## config.mk

```make
export PLATFORM = ihp-sg13g2
export DESIGN_NAME = rx_byte_fifo_flat
export DESIGN_NICKNAME = d
export VERILOG_FILES = /design/src/rtl/rx_byte_fifo_if.sv /design/src/rtl/rx_byte_fifo.sv /design/src/flat_wrapper.sv
export SDC_FILE = /design/constraint.sdc
export NUM_CORES = 1
export LEC_CHECK = 0
export ABC_CLOCK_PERIOD_IN_PS = 1800
export BUFFER_PORTS_ARGS = -buffer_cell sg13g2_buf_2
export CAP_MARGIN = 30
export CORE_MARGIN = 30
export CORE_UTILIZATION = 55
export DETAILED_ROUTE_END_ITERATION = 6
export PLACE_DENSITY_LB_ADDON = 0.3
export REMOVE_ABC_BUFFERS = 1
export SKIP_LAST_GASP = 1
export SYNTH_ARGS = -nofsm -noshare
export SYNTH_HDL_FRONTEND = slang
export SYNTH_SLANG_ARGS = --single-unit
```

## constraint.sdc

```tcl
create_clock -name clk -period 1.8 [get_ports clk]
set_clock_uncertainty 0.05 [all_clocks]
set_input_delay 0.18 -clock clk [delete_from_list [all_inputs] [get_ports clk]]
set_output_delay 0.18 -clock clk [all_outputs]
set_load 0.02 [all_outputs]
```

## src/rtl/rx_byte_fifo_if.sv

```systemverilog
// Bundles the receive-core handshake and the host read port of rx_byte_fifo.
// The slave modport is the buffer itself. The master modport is whatever sits
// around it: the receive core plus the host.
interface rx_byte_fifo_if #(
    parameter int DEPTH_LOG2 = 4
);
    // Receive-core side
    logic [7:0]          rxData;
    logic                rxDataReady;
    logic                rxFrameError;
    logic                rxOverrun;
    logic                ackFlags;

    // Host side
    logic                pop;
    logic                flush;
    logic                clearErrors;
    logic [7:0]          rdData;
    logic                rdFrameError;
    logic                empty;
    logic                full;
    logic [DEPTH_LOG2:0] count;
    logic                fifoOverflow;
    logic                overrunSeen;

    modport slave (
        input  rxData, rxDataReady, rxFrameError, rxOverrun,
        output ackFlags,
        input  pop, flush, clearErrors,
        output rdData, rdFrameError, empty, full, count,
        output fifoOverflow, overrunSeen
    );

    modport master (
        output rxData, rxDataReady, rxFrameError, rxOverrun,
        input  ackFlags,
        output pop, flush, clearErrors,
        input  rdData, rdFrameError, empty, full, count,
        input  fifoOverflow, overrunSeen
    );
endinterface

```

## src/rtl/rx_byte_fifo.sv

```systemverilog
// Receive-side character buffer for the ISO7816 receive core.
// Each character the core flags (ready or frame error) is captured once into a
// show-ahead FIFO entry {frameError, data}. The FIFO then acknowledges the core
// until the core drops its flags. Sticky overflow and overrun indications are
// kept for the host.
module rx_byte_fifo #(
    parameter int DEPTH_LOG2 = 4
) (
    input  logic           clk,
    input  logic           nReset,
    rx_byte_fifo_if.slave  bus
);
    localparam int DEPTH = 1 << DEPTH_LOG2;
    localparam logic [DEPTH_LOG2:0]   FULL_COUNT = (DEPTH_LOG2 + 1)'(DEPTH);
    localparam logic [DEPTH_LOG2:0]   COUNT_ONE  = (DEPTH_LOG2 + 1)'(1);
    localparam logic [DEPTH_LOG2-1:0] PTR_ONE    = DEPTH_LOG2'(1);

    typedef enum logic {
        IDLE = 1'b0,
        ACK  = 1'b1
    } captureState_t;

    captureState_t         stateReg;
    captureState_t         stateNext;
    logic                  captureReq;

    logic [8:0]            mem [DEPTH];
    logic [DEPTH_LOG2-1:0] wrPtrReg;
    logic [DEPTH_LOG2-1:0] rdPtrReg;
    logic [DEPTH_LOG2:0]   countReg;
    logic                  fifoOverflowReg;
    logic                  overrunSeenReg;

    logic                  rxFlag;
    logic                  emptyInt;
    logic                  fullInt;
    logic                  popAccept;
    logic                  pushAccept;
    logic                  dropChar;
    logic [8:0]            wrEntry;
    logic [8:0]            headEntry;

    // Any flag raised by the core counts as a character to take.
    assign rxFlag   = bus.rxDataReady | bus.rxFrameError;

    assign emptyInt = (countReg == '0);
    assign fullInt  = (countReg == FULL_COUNT);

    // A pop on an empty FIFO is silently ignored.
    assign popAccept = bus.pop & ~emptyInt;

    // A full FIFO still accepts a character when the host frees the head
    // slot in the same cycle. Flush always discards the incoming character.
    assign pushAccept = captureReq & (~fullInt | popAccept) & ~bus.flush;
    assign dropChar   = captureReq & fullInt & ~popAccept;

    // If the core ever raises ready and error together, ready wins and the
    // entry is stored as good data.
    assign wrEntry = {bus.rxFrameError & ~bus.rxDataReady, bus.rxData};

    // Capture FSM state register; reset mid-acknowledge returns to IDLE.
    always_ff @(posedge clk or negedge nReset) begin
        if (!nReset) begin
            stateReg <= IDLE;
        end else begin
            stateReg <= stateNext;
        end
    end

    // Capture FSM next state. A character is taken only on the IDLE to ACK
    // step. Flags that re-assert during ACK are acknowledged but not stored.
    always_comb begin
        stateNext  = stateReg;
        captureReq = 1'b0;
        case (stateReg)
            IDLE: begin
                if (rxFlag) begin
                    captureReq = 1'b1;
                    stateNext  = ACK;
                end
            end
            ACK: begin
                if (!rxFlag) begin
                    stateNext = IDLE;
                end
            end
            default: stateNext = IDLE;
        endcase
    end

    // The acknowledge comes straight from the state register, so it is glitch-free.
    assign bus.ackFlags = (stateReg == ACK);

    // Entry storage. It is not reset because contents only matter while the FIFO is not empty.
    always_ff @(posedge clk) begin
        if (pushAccept) begin
            mem[wrPtrReg] <= wrEntry;
        end
    end

    // Pointers and occupancy. Flush overrides both push and pop.
    always_ff @(posedge clk or negedge nReset) begin
        if (!nReset) begin
            wrPtrReg <= '0;
            rdPtrReg <= '0;
            countReg <= '0;
        end else if (bus.flush) begin
            wrPtrReg <= '0;
            rdPtrReg <= '0;
            countReg <= '0;
        end else begin
            if (pushAccept) begin
                wrPtrReg <= wrPtrReg + PTR_ONE;
            end
            if (popAccept) begin
                rdPtrReg <= rdPtrReg + PTR_ONE;
            end
            case ({pushAccept, popAccept})
                2'b10:   countReg <= countReg + COUNT_ONE;
                2'b01:   countReg <= countReg - COUNT_ONE;
                default: countReg <= countReg;
            endcase
        end
    end

    // Sticky error flags. A set event in the same cycle beats a clear.
    always_ff @(posedge clk or negedge nReset) begin
        if (!nReset) begin
            fifoOverflowReg <= 1'b0;
            overrunSeenReg  <= 1'b0;
        end else begin
            if (dropChar) begin
                fifoOverflowReg <= 1'b1;
            end else if (bus.clearErrors) begin
                fifoOverflowReg <= 1'b0;
            end
            if (bus.rxOverrun) begin
                overrunSeenReg <= 1'b1;
            end else if (bus.clearErrors) begin
                overrunSeenReg <= 1'b0;
            end
        end
    end

    // Show-ahead read port: the head entry is always on the outputs.
    assign headEntry        = mem[rdPtrReg];
    assign bus.rdData       = headEntry[7:0];
    assign bus.rdFrameError = headEntry[8];

    assign bus.empty        = emptyInt;
    assign bus.full         = fullInt;
    assign bus.count        = countReg;
    assign bus.fifoOverflow = fifoOverflowReg;
    assign bus.overrunSeen  = overrunSeenReg;

endmodule

```

## src/flat_wrapper.sv

```systemverilog
// flat-port wrapper written by rule: the top's interface ports become plain ports
module rx_byte_fifo_flat 
#(
    parameter int DEPTH_LOG2 = 4
)
  (clk, nReset, bus_rxData, bus_rxDataReady, bus_rxFrameError, bus_rxOverrun, bus_ackFlags, bus_pop, bus_flush, bus_clearErrors, bus_rdData, bus_rdFrameError, bus_empty, bus_full, bus_count, bus_fifoOverflow, bus_overrunSeen);
  rx_byte_fifo_if #(.DEPTH_LOG2(DEPTH_LOG2)) bus_i ();
  input  logic clk;
  input  logic nReset;
  input wire logic [$bits(bus_i.rxData)-1:0] bus_rxData;
  input wire logic [$bits(bus_i.rxDataReady)-1:0] bus_rxDataReady;
  input wire logic [$bits(bus_i.rxFrameError)-1:0] bus_rxFrameError;
  input wire logic [$bits(bus_i.rxOverrun)-1:0] bus_rxOverrun;
  output wire logic [$bits(bus_i.ackFlags)-1:0] bus_ackFlags;
  input wire logic [$bits(bus_i.pop)-1:0] bus_pop;
  input wire logic [$bits(bus_i.flush)-1:0] bus_flush;
  input wire logic [$bits(bus_i.clearErrors)-1:0] bus_clearErrors;
  output wire logic [$bits(bus_i.rdData)-1:0] bus_rdData;
  output wire logic [$bits(bus_i.rdFrameError)-1:0] bus_rdFrameError;
  output wire logic [$bits(bus_i.empty)-1:0] bus_empty;
  output wire logic [$bits(bus_i.full)-1:0] bus_full;
  output wire logic [$bits(bus_i.count)-1:0] bus_count;
  output wire logic [$bits(bus_i.fifoOverflow)-1:0] bus_fifoOverflow;
  output wire logic [$bits(bus_i.overrunSeen)-1:0] bus_overrunSeen;
  assign bus_i.rxData = bus_rxData;
  assign bus_i.rxDataReady = bus_rxDataReady;
  assign bus_i.rxFrameError = bus_rxFrameError;
  assign bus_i.rxOverrun = bus_rxOverrun;
  assign bus_ackFlags = bus_i.ackFlags;
  assign bus_i.pop = bus_pop;
  assign bus_i.flush = bus_flush;
  assign bus_i.clearErrors = bus_clearErrors;
  assign bus_rdData = bus_i.rdData;
  assign bus_rdFrameError = bus_i.rdFrameError;
  assign bus_empty = bus_i.empty;
  assign bus_full = bus_i.full;
  assign bus_count = bus_i.count;
  assign bus_fifoOverflow = bus_i.fifoOverflow;
  assign bus_overrunSeen = bus_i.overrunSeen;
  rx_byte_fifo #(.DEPTH_LOG2(DEPTH_LOG2)) u_core (.clk(clk), .nReset(nReset), .bus(bus_i));
endmodule
```

* After elaboration in Yosys (flattened, before gate mapping)
Memory sizes are Yosys's and may differ from the RTL's.
Index checks and enable logic that the tools add are counted.
** Operators by class
- Equality and inequality tests :: 3
- $add $sub $neg :: 4
- Bitwise gates (word level) :: 13
- Reduce and logical (&&, ||, !) cells :: 6
- Multiplexer cells :: 13
** Operators by type and width (number)
- two-way mux 4 bit :: 4
- one-hot mux 5 bit (2 select lines) :: 1
- adder 4 x 1 -> 4 bit, second input constant :: 2
- nonzero test 2 bit :: 4
- two-way mux 1 bit :: 7
- bitwise AND 1 bit :: 6
- adder 5 x 1 -> 5 bit, second input constant :: 1
- == test 5 bit, second input constant :: 1
- zero test 5 bit :: 1
- two-way mux 5 bit :: 1
- inverter 1 bit :: 5
- subtractor 5 x 1 -> 5 bit, second input constant :: 1
- nonzero test 3 bit :: 1
- == test 2 x 1 -> 1 bit, second input constant :: 1
- == test 2 bit, second input constant :: 1
- bitwise OR 1 bit :: 2
** Storage, ports and cells
- Output and inout bits :: 19
- Logic and storage cells :: 46
- Bits in writable memories :: 144
- Flip-flop bits (word level) :: 16
- Bits of input ports :: 16
- Memories :: 1
** Memory list
- u_core.mem :: words 16, width 9, read ports 1, clocked after memory_dff 0, write ports 1, RTL line rx_byte_fifo.sv:27 : logic [8:0] mem [DEPTH];

* Longest topological paths before layout
Gate-level depths: netlist (run 1).
- Depth after elaboration :: 9
- Mapped depth :: 8
- Gate-level depth less buffers :: 6

* Least setup slack after synthesis (run 1)
OpenSTA, ideal clock, no wires.
- Kind :: register to register
- Start point :: reg u_core.countReg[0] (netlist: u_core.bus.count[0])
- End point :: mem u_core.mem[12][0]
- Setup time :: 0.122 ns
- Setup slack :: 0.426 ns
- Period minus slack after synthesis :: 1.374 ns
- Path buffers :: 3
- Cell stages (with the launch flop) :: 9
- Arrival time :: 1.202 ns
- Data required time :: 1.628 ns
- Cell sequence :: dfrbpq_1 -> buf_16 -> nor4_2 -> and2_1 -> buf_4 -> nor4_2 -> nand4_1 -> buf_8 -> mux2_1
** Between the ends
- Longest elaborated chain between the ends :: 8
- Elaborated cells between the ends (all ways) :: 10
- Those cells by class :: eq/ne: 1; mux: 2; bitwise: 6; reduce/logical: 1
** RTL lines
- start: declaration :: RTL line rx_byte_fifo.sv:30 : logic [DEPTH_LOG2:0] countReg;
- start signal: assignment :: RTL line rx_byte_fifo.sv:119 : 2'b10: countReg <= countReg + COUNT_ONE;
- start signal: assignment :: RTL line rx_byte_fifo.sv:120 : 2'b01: countReg <= countReg - COUNT_ONE;
- start signal: assignment :: RTL line rx_byte_fifo.sv:121 : default: countReg <= countReg;
- zero test 5 bit :: RTL line rx_byte_fifo.sv:46 : assign emptyInt = (countReg == '0);
- inverter 1 bit :: RTL line rx_byte_fifo.sv:50 : assign popAccept = bus.pop & ~emptyInt;
- bitwise AND 1 bit :: RTL line rx_byte_fifo.sv:50
- bitwise OR 1 bit * :: RTL line rx_byte_fifo.sv:54 : assign pushAccept = captureReq & (~fullInt | popAccept) & ~bus.flush;
- bitwise AND 1 bit * (2 in series) :: RTL line rx_byte_fifo.sv:54
- two-way mux 1 bit * :: RTL line rx_byte_fifo.sv:96 : if (pushAccept) begin
- two-way mux 1 bit (not written as such) * :: RTL line rx_byte_fifo.sv:97 : mem[wrPtrReg] <= wrEntry;
- end: declaration :: RTL line rx_byte_fifo.sv:27
Every way passes the cells marked *; elsewhere a longest branch is shown, timed or not.

* Worst setup path in the final report (run 1)
- Start point :: reg u_core.rdPtrReg[2]
- End point :: out bus_rdData[0]
** Between the ends
- Longest elaborated chain between the ends :: 1
** RTL lines
- start: declaration :: RTL line rx_byte_fifo.sv:29 : logic [DEPTH_LOG2-1:0] rdPtrReg;
- start signal: assignment :: RTL line rx_byte_fifo.sv:116 : rdPtrReg <= rdPtrReg + PTR_ONE;
- memory (16 x 9 bit)
- end: declaration :: RTL line flat_wrapper.sv:18 : output wire logic [$bits(bus_i.rdData)-1:0] bus_rdData;
No other way between the ends.

==> results of run 1 <==
==> stage by stage <==
step                      setup TNS [ns]  setup WS, ns  area [um^2]  power [uW]  hold slack [ns]
after floorplan                  -0.5644      -0.08733        14270        6253           0.1799
after global placement                 0        0.1459        15230        6549           0.2371
after detailed placement               0        0.1155        15230        6575           0.2310
after CTS                              0       0.07968        16950       10400          0.02014
after global routing                   0       0.01957        16970       10640          0.01630
final                                  0        0.1083        16970       10360          0.02732
==> cell families after synthesis <==
kind of cell,Yosys count
AOI/OAI and AO/OA,20
other,1
muxes,189
and+or+nand+nor,70
DFF,160
buffers and inverters,67
xor gates and xnor gates,9
==> worst reg2reg max path: stages, from the launching register on <==
cell and delay [ns]:
dfrbpq_1 0.22, nor4_2 0.07, and2_1 0.11, buf_1 0.12
nor3_2 0.16, nand4_1 0.39, buf_2 0.24, mux2_1 0.16
==> cell type report <==
class                   instances  share of cell area
multi-input cells             288              0.3150
flip-flops and latches        160              0.4622
repair buffers                115             0.06983
inverters                       8            0.002674
clock buffers                  49             0.08865
tie cells                     144             0.06160
==> routing by layer <==
metal	wire, um	vias up	global-route usage	share of wire
Metal1	-	2407	-	-
Metal2	12740	2140	0.1639	0.53
Metal3	10760	83	0.1098	0.45
Metal4	378	4	0.0008129	0.016
Metal5	26	-	0	0.0011
==> power by group through the flow <==
stage | sequential (uW) | combinational [uW] | clock, uW
6_report | 5240 | 1300 | 3810
5_1_grt | 5260 | 1390 | 3980
4_1_cts | 5250 | 1310 | 3840
3_5_place_dp | 5280 | 1290 | 0
3_3_place_gp | 5270 | 1280 | 0
2_1_floorplan | 5340 | 910 | 0
==> worst paths after layout <==
path,end,from,cells after the start
setup reg to reg,u_core.mem[15][6],u_core.bus.count[0],7
hold reg to reg,u_core.bus.fifoOverflow,u_core.bus.fifoOverflow,2
max in group asynchronous,u_core.wrPtrReg[2],nReset,3
hold / removal,u_core.mem[1][8],bus_rxDataReady,3
setup / recovery,bus_rdData[0],u_core.rdPtrReg[2],4
min in group asynchronous,u_core.bus.count[3],nReset,2
==> state kept, by name, indices dropped and copies added (netlist names) <==
register / cells
u_core.rdPtrReg: 4
u_core.wrPtrReg: 4
u_core.bus.fifoOverflow: 1
u_core.mem: 144
u_core.bus.ackFlags: 1
u_core.bus.overrunSeen: 1
u_core.bus.count: 5
==> cell usage in the layout (no fill, tap or decap), types with 2 or more instances in the layout <==
| cell type | synthesis | routed |
|---|---|---|
| nor2b_1 | 3 | 3 |
| dfrbpq_2 | 0 | 2 |
| buf_1 | 30 | 48 |
| inv_1 | 7 | 7 |
| nor2_1 | 17 | 17 |
| xnor2_1 | 4 | 4 |
| xor2_1 | 5 | 5 |
| o21ai_1 | 6 | 6 |
| buf_8 | 13 | 40 |
| and2_1 | 2 | 2 |
| a21oi_1 | 5 | 5 |
| tiehi | 1 | 144 |
| a21oi_2 | 3 | 3 |
| a221oi_1 | 2 | 2 |
| dlygate4sd3_1 | 0 | 13 |
| nor4_2 | 4 | 4 |
| buf_2 | 6 | 41 |
| buf_4 | 6 | 6 |
| mux4_1 | 44 | 44 |
| buf_16 | 4 | 16 |
| nand3_1 | 6 | 6 |
| dfrbpq_1 | 160 | 158 |
| a22oi_1 | 2 | 2 |
| mux2_1 | 145 | 145 |
| or3_2 | 3 | 3 |
| nor3_1 | 5 | 5 |
| nand2_1 | 15 | 15 |
| nand4_1 | 6 | 6 |
| nor4_1 | 3 | 3 |
| a21o_1 | 2 | 2 |
==> what timing repair did <==
action / CTS / global route
pin swaps: 0 / 1
hold buffers: 13 / 0
gates resized for setup: 2 / 0
endpoints found under the setup margin: 8 / 1
hold endpoints to repair: 18 / 0
setup buffers: 0 / 1
cloned: 0 / 0
==> results.py, run 1 <==
metrics = {
    "status": {
        "status": "complete, but fails checks",
        "violations": "max-fanout violations",
    },
    "synth": {
        "synth_area_leader_cell": "dfrbpq_1",
        "yosysWarnings": 1,
        "muxShareOfSynthArea": 0.3059,
        "synth.avg_cell_area_um2": 27.29,
        "synth-seq-cells": 160,
        "syn_inst": 516,
        "synth_top_area_share": 0.5566,
        "synth_area_mm2": 0.01408,
        "synth_ff_type": "dfrbpq_1",
        "synth_comb_area_leader": "multiplexers",
        "synth.distinct_cells": 35,
        "synth_compound_area_frac": 0.01558,
        "synth-xor-area-share": 0.009276,
        "synth-seq-area-share": 0.5566,
        "synth-simple-area-share": 0.04883,
        "yosys-top-cells-area": "dfrbpq_1, mux2_1, mux4_1",
        "synth_commonest_cells": "dfrbpq_1, mux2_1, mux4_1",
        "synth_most_common_cell": "dfrbpq_1",
    },
    "die": {
        "io_pins": 35,
        "nWellTaps": 0,
        "dieArea_mm2": 0.04841,
        "fp.coreArea_mm2": 0.02530,
        "initial_core_util": 0.5567,
        "fp.dieH_um": 220.0,
        "num_rows": 42,
        "fp.dieW_um": 220.0,
    },
    "clocking": {
        "clock_path_buffers": 3,
        "clock-sinks": 160,
        "cts_tree": "built",
        "clk_pin_slew_ns": 0.03,
        "root_buffer": "buf_8",
        "h-tree-depth": 5,
        "clk_latency_ns": 0.37,
        "cts_buffers": 49,
    },
    "pwr": {
        "power.clock.fraction": 0.368,
        "p_leak_uw": 0.6532,
        "switching_share": 0.1748,
        "seqPwrFrac": 0.506,
        "vdd_drop_max_mv": 8.254,
        "power_frac_comb": 0.126,
        "netSwitchingPower_uw": 1810,
        "p_per_area_mw_per_mm2": 610.4,
        "p_int_uw": 8546,
    },
    "timing": {
        "rsz0062_at_grt": "no",
        "fin_crit_ns": 1.692,
        "fmax_mhz": 591.1,
        "fin_crit_sh": 0.9398,
        "finalMaxSlewViolations": 0,
        "worst_pin_slew_ns": 0.4019,
        "fanout_violations": 1,
        "slew_headroom": 0.8397,
        "finalHoldViolations": 0,
        "setup_viol": 0,
    },
    "place": {
        "hpwlAfterDp_um": 17290,
        "io_buffers": 34,
        "dp.cells": 701,
        "gp_congestion": 0.5218,
    },
    "global_route": {
        "grt_use_total": 0.06732,
        "grt_pass1_wl_um": 36860,
        "gr-total-overflow": 0,
        "grt_pass1_vias": 5104,
        "grt_max_degree": 17,
        "antenna_found_initial": 0,
    },
    "route": {
        "vias_per_cell": 6.065,
        "ant_nets": 0,
        "first_iter_violations": 203,
        "finalWirelength_um": 23910,
        "wl_per_cell_um": 31.29,
        "drc_errors": 0,
        "first_pass_iters": 4,
        "vias": 4634,
    },
    "flow_run": {
        "drv_cap": 0,
    },
    "setup_path": {
        "critical_path_required_ns": 1.57,
        "cp.arrival_ns": 1.46,
        "path_buf_inv": 3,
        "critPathSlowestCell": "dfrbpq_2",
        "setup.worst_path.end_class": "output port",
        "r2r_slack_ns": 0.17,
        "crit_chain": "buf_4 > buf_1 > mux4_1 > buf_2",
        "start_kind": "flip-flop",
        "crit_fanout": 8,
        "cpPeakStageDelay_ns": 0.28,
        "cp_top_family": "buffers and inverters",
        "crit_type": "reg2out",
    },
    "final_layout": {
        "area_delta_synth_final_pct": 20.47,
        "drive_above_1_share": 0.1558,
        "fillCellCount": 1084,
        "final_cell_count_no_fill": 764,
        "ff_latch_area_mm2": 0.007842,
        "multi_input_area_mm2": 0.005345,
        "postLayoutCoreUtil": 0.6706,
        "nets": 782,
        "num_antenna_cells": 0,
    },
    "worst_hold_path": {
        "hp-class": "in2reg",
    },
}
Power figures use the tool's default switching activity.
==> run 2, diff against run 1 <==
Settings changed: ABC_AREA set to 1, CORE_ASPECT_RATIO set to 1.2, CTS_BUF_LIST set to sg13g2_buf_8.
==> results.py, run 2 <==
metrics = {
    "setup_path": {
        "path_buf_inv": 4,
        "r2r_slack_ns": 0.11,
        "setup.worst_path.end_class": "flip-flop",
        "cpPeakStageDelay_ns": 0.37,
        "r2r_start": "u_core.bus.count[3]",
        "rr_worst_depth": 7,
        "critPathSlowestCell": "dlygate4sd3_1",
        "r2r_end": "u_core.mem[0][5]",
        "crit_type": "in2reg",
        "start_kind": "input port",
        "critical_path_required_ns": 1.91,
        "cp.arrival_ns": 1.84,
        "crit_chain": "dlygate4sd3_1 > buf_2 > inv_2 > nand3_1 > nor2_1 > nand2_1 > buf_1 > o21ai_1",
        "cp_top_family": "simple AND/OR/NAND/NOR gates",
        "crit_fanout": 6,
    },
    "route": {
        "finalWirelength_um": 28240,
        "route.metal4.wl_um": 1623,
        "ant_nets": 0,
        "first_iter_violations": 455,
        "wl_metal2_um": 14630,
        "drc_errors": 0,
        "vias_per_cell": 5.853,
        "wl_metal3_um": 11970,
        "wl_per_cell_um": 24.71,
        "vias": 6690,
        "first_pass_iters": 4,
    },
    "synth": {
        "synth_most_common_cell": "o21ai_1",
        "synth_area_mm2": 0.01379,
        "muxShareOfSynthArea": 0,
        "synth_compound_area_frac": 0.1613,
        "synth_ff_type": "dfrbpq_1",
        "synth.avg_cell_area_um2": 15.73,
        "synth-seq-area-share": 0.5683,
        "synth_comb_area_leader": "simple AND/OR/NAND/NOR gates",
        "synth.distinct_cells": 28,
        "synth_area_leader_cell": "dfrbpq_1",
        "synth_top_area_share": 0.5683,
        "yosysWarnings": 1,
        "syn_inst": 877,
        "synth_commonest_cells": "o21ai_1, nand2_1, dfrbpq_1",
        "synth-simple-area-share": 0.2038,
        "synth-seq-cells": 160,
        "yosys-top-cells-area": "dfrbpq_1, o21ai_1, nand2_1",
        "synth-xor-area-share": 0,
    },
    "final_layout": {
        "num_antenna_cells": 0,
        "layout_commonest_cell": "o21ai_1",
        "nets": 1161,
        "largest_register_ffs": 144,
        "area_delta_synth_final_pct": 20.88,
        "drive_above_1_share": 0.1225,
        "fillCellCount": 1198,
        "final_cell_mix": "o21ai_1, nand2_1, dfrbpq_1",
        "postLayoutCoreUtil": 0.6807,
        "stdcell_area_mm2": 0.01667,
        "final_cell_count_no_fill": 1143,
        "regMostFlops": "u_core.mem",
    },
    "clocking": {
        "root_buffer": "buf_8",
        "clock_path_buffers": 3,
        "h-tree-depth": 5,
        "clk_latency_ns": 0.30,
        "clk_pin_slew_ns": 0.03,
        "cts_tree": "built",
        "clock-sinks": 160,
        "cts_buffers": 49,
    },
    "global_route": {
        "grt_use_total": 0.07826,
        "busiest_layer": "Metal2",
        "grt_util_metal2": 0.1988,
        "gr-total-overflow": 0,
        "grt_pass1_vias": 6509,
        "grt_pass1_wl_um": 43320,
        "use_metal3": 0.1205,
        "grt_max_degree": 17,
        "antenna_found_initial": 0,
        "grtUsagemetal4": 0.002391,
    },
    "pwr": {
        "p_per_area_mw_per_mm2": 576.6,
        "p_leak_uw": 0.5781,
        "vdd_drop_max_mv": 7.251,
    },
    "place": {
        "dp.cells": 1089,
        "io_buffers": 34,
        "hpwlAfterDp_um": 20850,
        "dpl-instance-area_mm2": 0.01536,
        "gp_congestion": 0.5022,
    },
    "status": {
        "status": "complete, but fails checks",
        "violations": "max-fanout violations",
    },
    "timing": {
        "fin_crit_sh": 0.9600,
        "worst_pin_slew_ns": 0.2674,
        "slew_headroom": 0.8934,
        "fmax_mhz": 578.7,
        "fanout_violations": 1,
        "rsz0062_at_grt": "yes",
        "finalMaxSlewViolations": 0,
        "setup_viol": 0,
        "finalHoldViolations": 0,
        "fin_crit_ns": 1.728,
        "tns_ns": 0,
        "whs_ns": 0.02621,
    },
    "die": {
        "num_rows": 45,
        "dieArea_mm2": 0.04776,
        "nWellTaps": 0,
        "initial_core_util": 0.5631,
        "fp.dieH_um": 233.5,
        "fp.dieW_um": 204.6,
        "io_pins": 35,
        "fp.coreArea_mm2": 0.02449,
    },
    "worst_hold_path": {
        "hp-start": "bus_rxDataReady",
        "hold_path_depth": 3,
        "hold_path_end": "u_core.bus.ackFlags",
        "hp-class": "in2reg",
    },
    "flow_run": {
        "drv_cap": 0,
    },
}
[run 2: cell types whose count changed in the layout (fill, tap and decap cells not counted), moves of 13 or more]
| cell | change |
|---|---|
| a21oi_1 | +28 |
| buf_1 | +31 |
| buf_16 | -16 |
| buf_8 | +13 |
| inv_1 | +45 |
| mux2_1 | -145 |
| mux4_1 | -44 |
| nand2_1 | +173 |
| nor2_1 | +64 |
| o21ai_1 | +187 |
[run 2: stage by stage]
step                setup slack [ns]  total power [uW]
finish                       0.07198              9614
global route                -0.02242              9937
CTS                          0.02425              9582
detailed placement            0.1708              6537
global placement              0.2157              6504
floorplan                     0.2099              5978
[run 2: timing repair]
item                       CTS  global route
hold endpoints to repair     4             0
setup buffers                0             3
pin swaps                    0             1
setup endpoints to repair    7            14
hold buffers                 2             0
resized for setup            4            20
[run 2: worst max-delay path by stage]
| stage | from | to | depth (start not counted) |
|---|---|---|---|
| global placement | bus_rxFrameError | u_core.mem[4][3] | 8 |
| global route | bus_flush | u_core.mem[0][5] | 8 |
| finish | bus_flush | u_core.mem[0][5] | 8 |
| detailed placement | bus_rxFrameError | u_core.mem[6][5] | 10 |
| CTS | u_core.rdPtrReg[1] | bus_rdData[3] | 9 |
| floorplan | u_core.rdPtrReg[2] | bus_rdData[1] | 5 |
[run 2: layer usage]
layer | vias up | part of all wire
Metal5 | - | 0.00099
Metal4 | 5 | 0.057
Metal3 | 217 | 0.42
Metal2 | 3060 | 0.52
Metal1 | 3408 | -
[run 2: final cells by class]
| class | instances | area, um^2 | area share |
|---|---|---|---|
| Tie cell | 144 | 1045 | 0.06268 |
| Inverter | 60 | 352.0 | 0.02111 |
| Multi-Input combinational cell | 594 | 5097 | 0.3057 |
| Timing Repair Buffer | 136 | 1179 | 0.07074 |
| Sequential cell | 160 | 7844 | 0.4705 |
| Clock buffer | 49 | 1156 | 0.06932 |
[run 2: cells by family (layout without fill, tap and decap cells)]
logic type | count (synthesis) | in the layout
AOI/OAI and AO/OA | 240 | 240
buffers and inverters | 122 | 245
DFF | 160 | 160
other | 1 | 144
and+or+nand+nor | 354 | 354
[run 2: worst register-to-register path, stage by stage (launching register included)]
cell	delay, ns
dfrbpq_1	0.24
nor2_2	0.07
nand4_1	0.07
nand3_1	0.25
nor2_1	0.26
nand2_1	0.28
buf_1	0.20
o21ai_1	0.13
[run 2: where the power goes]
part	switching [uW]	internal, uW	total, uW
registers	89.7	5070	5160
logic	898	499	1400
clock network	1070	1990	3060
==> run 3, diff against run 2 <==
Settings changed: CORE_UTILIZATION 55 to 45.
==> results.py, run 3 (synthesized netlist as in run 2, its figures left out) <==
metrics = {
    "setup_path": {
        "rr_worst_depth": 9,
        "r2r_start": "u_core.bus.count[3]",
        "setup.worst_path.end_class": "flip-flop",
        "critical_path_required_ns": 1.90,
        "crit_type": "in2reg",
        "crit_fanout": 6,
        "r2r_slack_ns": 0.19,
        "cp.arrival_ns": 1.78,
        "r2r_end": "u_core.mem[2][2]",
        "start_kind": "input port",
    },
    "timing": {
        "slew_headroom": 0.8696,
        "worst_pin_slew_ns": 0.3269,
        "fin_crit_ns": 1.678,
        "finalMaxSlewViolations": 0,
        "fmax_mhz": 595.9,
        "setup_viol": 0,
        "tns_ns": 0,
        "fin_crit_sh": 0.9323,
        "fanout_violations": 1,
        "finalHoldViolations": 0,
    },
    "die": {
        "io_pins": 35,
        "nWellTaps": 0,
        "fp.dieW_um": 219.8,
        "num_rows": 50,
        "initial_core_util": 0.4580,
        "fp.coreArea_mm2": 0.03012,
        "dieArea_mm2": 0.05535,
        "fp.dieH_um": 251.8,
    },
    "route": {
        "wl_per_cell_um": 25.22,
        "ant_nets": 0,
        "first_iter_violations": 318,
        "first_pass_iters": 5,
        "finalWirelength_um": 28600,
        "vias_per_cell": 5.751,
        "vias": 6522,
        "drc_errors": 0,
    },
    "clocking": {
        "clk_latency_ns": 0.30,
        "cts_tree": "built",
        "h-tree-depth": 5,
        "cts_buffers": 49,
        "root_buffer": "buf_8",
        "clk_pin_slew_ns": 0.03,
        "clock-sinks": 160,
        "clock_path_buffers": 3,
    },
    "pwr": {
        "switching_share": 0.2095,
        "p_int_uw": 7561,
        "power_frac_comb": 0.141,
        "p_leak_uw": 0.9221,
        "seqPwrFrac": 0.540,
        "p_per_area_mw_per_mm2": 577.2,
        "netSwitchingPower_uw": 2004,
        "power.clock.fraction": 0.319,
        "vdd_drop_max_mv": 7.033,
    },
    "global_route": {
        "grt_use_total": 0.07035,
        "grt_pass1_vias": 6520,
        "antenna_found_initial": 0,
        "grt_max_degree": 17,
        "grt_pass1_wl_um": 43930,
        "gr-total-overflow": 0,
    },
    "final_layout": {
        "layout_commonest_cell": "o21ai_1",
        "postLayoutCoreUtil": 0.5502,
        "final_cell_mix": "o21ai_1, nand2_1, dfrbpq_1",
        "regMostFlops": "u_core.mem",
        "nets": 1152,
        "num_antenna_cells": 0,
        "area_delta_synth_final_pct": 20.14,
        "largest_register_ffs": 144,
        "drive_above_1_share": 0.1208,
    },
    "flow_run": {
        "drv_cap": 0,
    },
    "status": {
        "status": "complete, but fails checks",
        "violations": "max-fanout violations",
    },
    "worst_hold_path": {
        "hold_path_depth": 3,
        "hold_path_end": "u_core.bus.ackFlags",
        "hp-start": "bus_rxDataReady",
        "hp-class": "in2reg",
    },
    "place": {
        "io_buffers": 34,
        "hpwlAfterDp_um": 21610,
        "gp_congestion": 0.5203,
    },
}
## run 3: cell types whose count changed in the layout (fill, tap and decap cells not counted)
cell | previous run | this run
buf_1 | 79 | 67
nor4_1 | 13 | 16
nor4_2 | 5 | 2
buf_2 | 48 | 50
inv_4 | 3 | 1
nand2_1 | 188 | 190
nand2_2 | 6 | 4
buf_4 | 3 | 4
dfrbpq_1 | 157 | 158
dfrbpq_2 | 3 | 2
inv_1 | 52 | 53
inv_2 | 5 | 6
nor2_1 | 81 | 80
nor2_2 | 11 | 12
## run 3: what timing repair did
item | in CTS | in global routing
setup endpoints to repair | 3 | 9
hold buffers | 2 | 0
hold endpoints to repair | 3 | 0
setup buffers | 0 | 0
gates resized for setup | 2 | 18
## run 3: worst max path at each step
stage | cells after the start | endpoint | start | slack [ns]
3_5_place_dp | 8 | u_core.mem[12][7] | bus_rxFrameError | 0.16
3_3_place_gp | 10 | u_core.mem[2][6] | bus_rxFrameError | 0.18
4_1_cts | 10 | bus_rdData[4] | u_core.rdPtrReg[0] | 0.01
5_1_grt | 10 | bus_rdData[2] | u_core.rdPtrReg[1] | -0.008
6_report | 10 | u_core.mem[2][2] | bus_flush | 0.12
2_1_floorplan | 5 | bus_rdData[1] | u_core.rdPtrReg[2] | 0.21
## run 3: metal layers
metal | global-route usage | vias to the layer above | routed length (um)
Metal4 | 0.003120 | 2 | 1360
Metal1 | - | 3409 | -
Metal5 | 0 | - | 26
Metal2 | 0.1762 | 2951 | 14820
Metal3 | 0.1095 | 160 | 12400
## run 3: critical path, cell delays in order
cell and delay [ns]:
dlygate4sd3_1 0.37, buf_2 0.11, inv_2 0.07, nand3_1 0.24, inv_2 0.08, nand2_1 0.09
nor2_2 0.10, nand2_1 0.20, buf_1 0.19, o21ai_1 0.15
## run 3: cell type report
cell class | count | area (um^2)
Fill cell | 1708 | 13550
Sequential cell | 160 | 7842
Multi-Input combinational cell | 594 | 5060
Clock buffer | 49 | 1156
Timing Repair Buffer | 127 | 1125
Tie cell | 144 | 1045
Inverter | 60 | 342.9
## run 3: per-stage QoR
step,power [uW],area [um^2],setup WS [ns],instances,hold slack [ns]
finish,9565,16570,0.1218,1134,0.02449
global route,9924,16570,-0.007899,1134,0.01038
CTS,9576,16510,0.01341,1134,0.007314
detailed placement,6533,15320,0.1613,1083,0.2315
global placement,6513,15320,0.1842,1083,0.2267
floorplan,5978,14260,0.2099,958,0.1858
## run 3: power by group through the flow
stage | clock network [uW] | registers, uW | logic (uW)
after global routing | 3240 | 5180 | 1510
after CTS | 3070 | 5160 | 1340
after global placement | 0 | 5200 | 1310
final | 3050 | 5160 | 1350
after detailed placement | 0 | 5200 | 1330
after floorplan | 0 | 5200 | 778
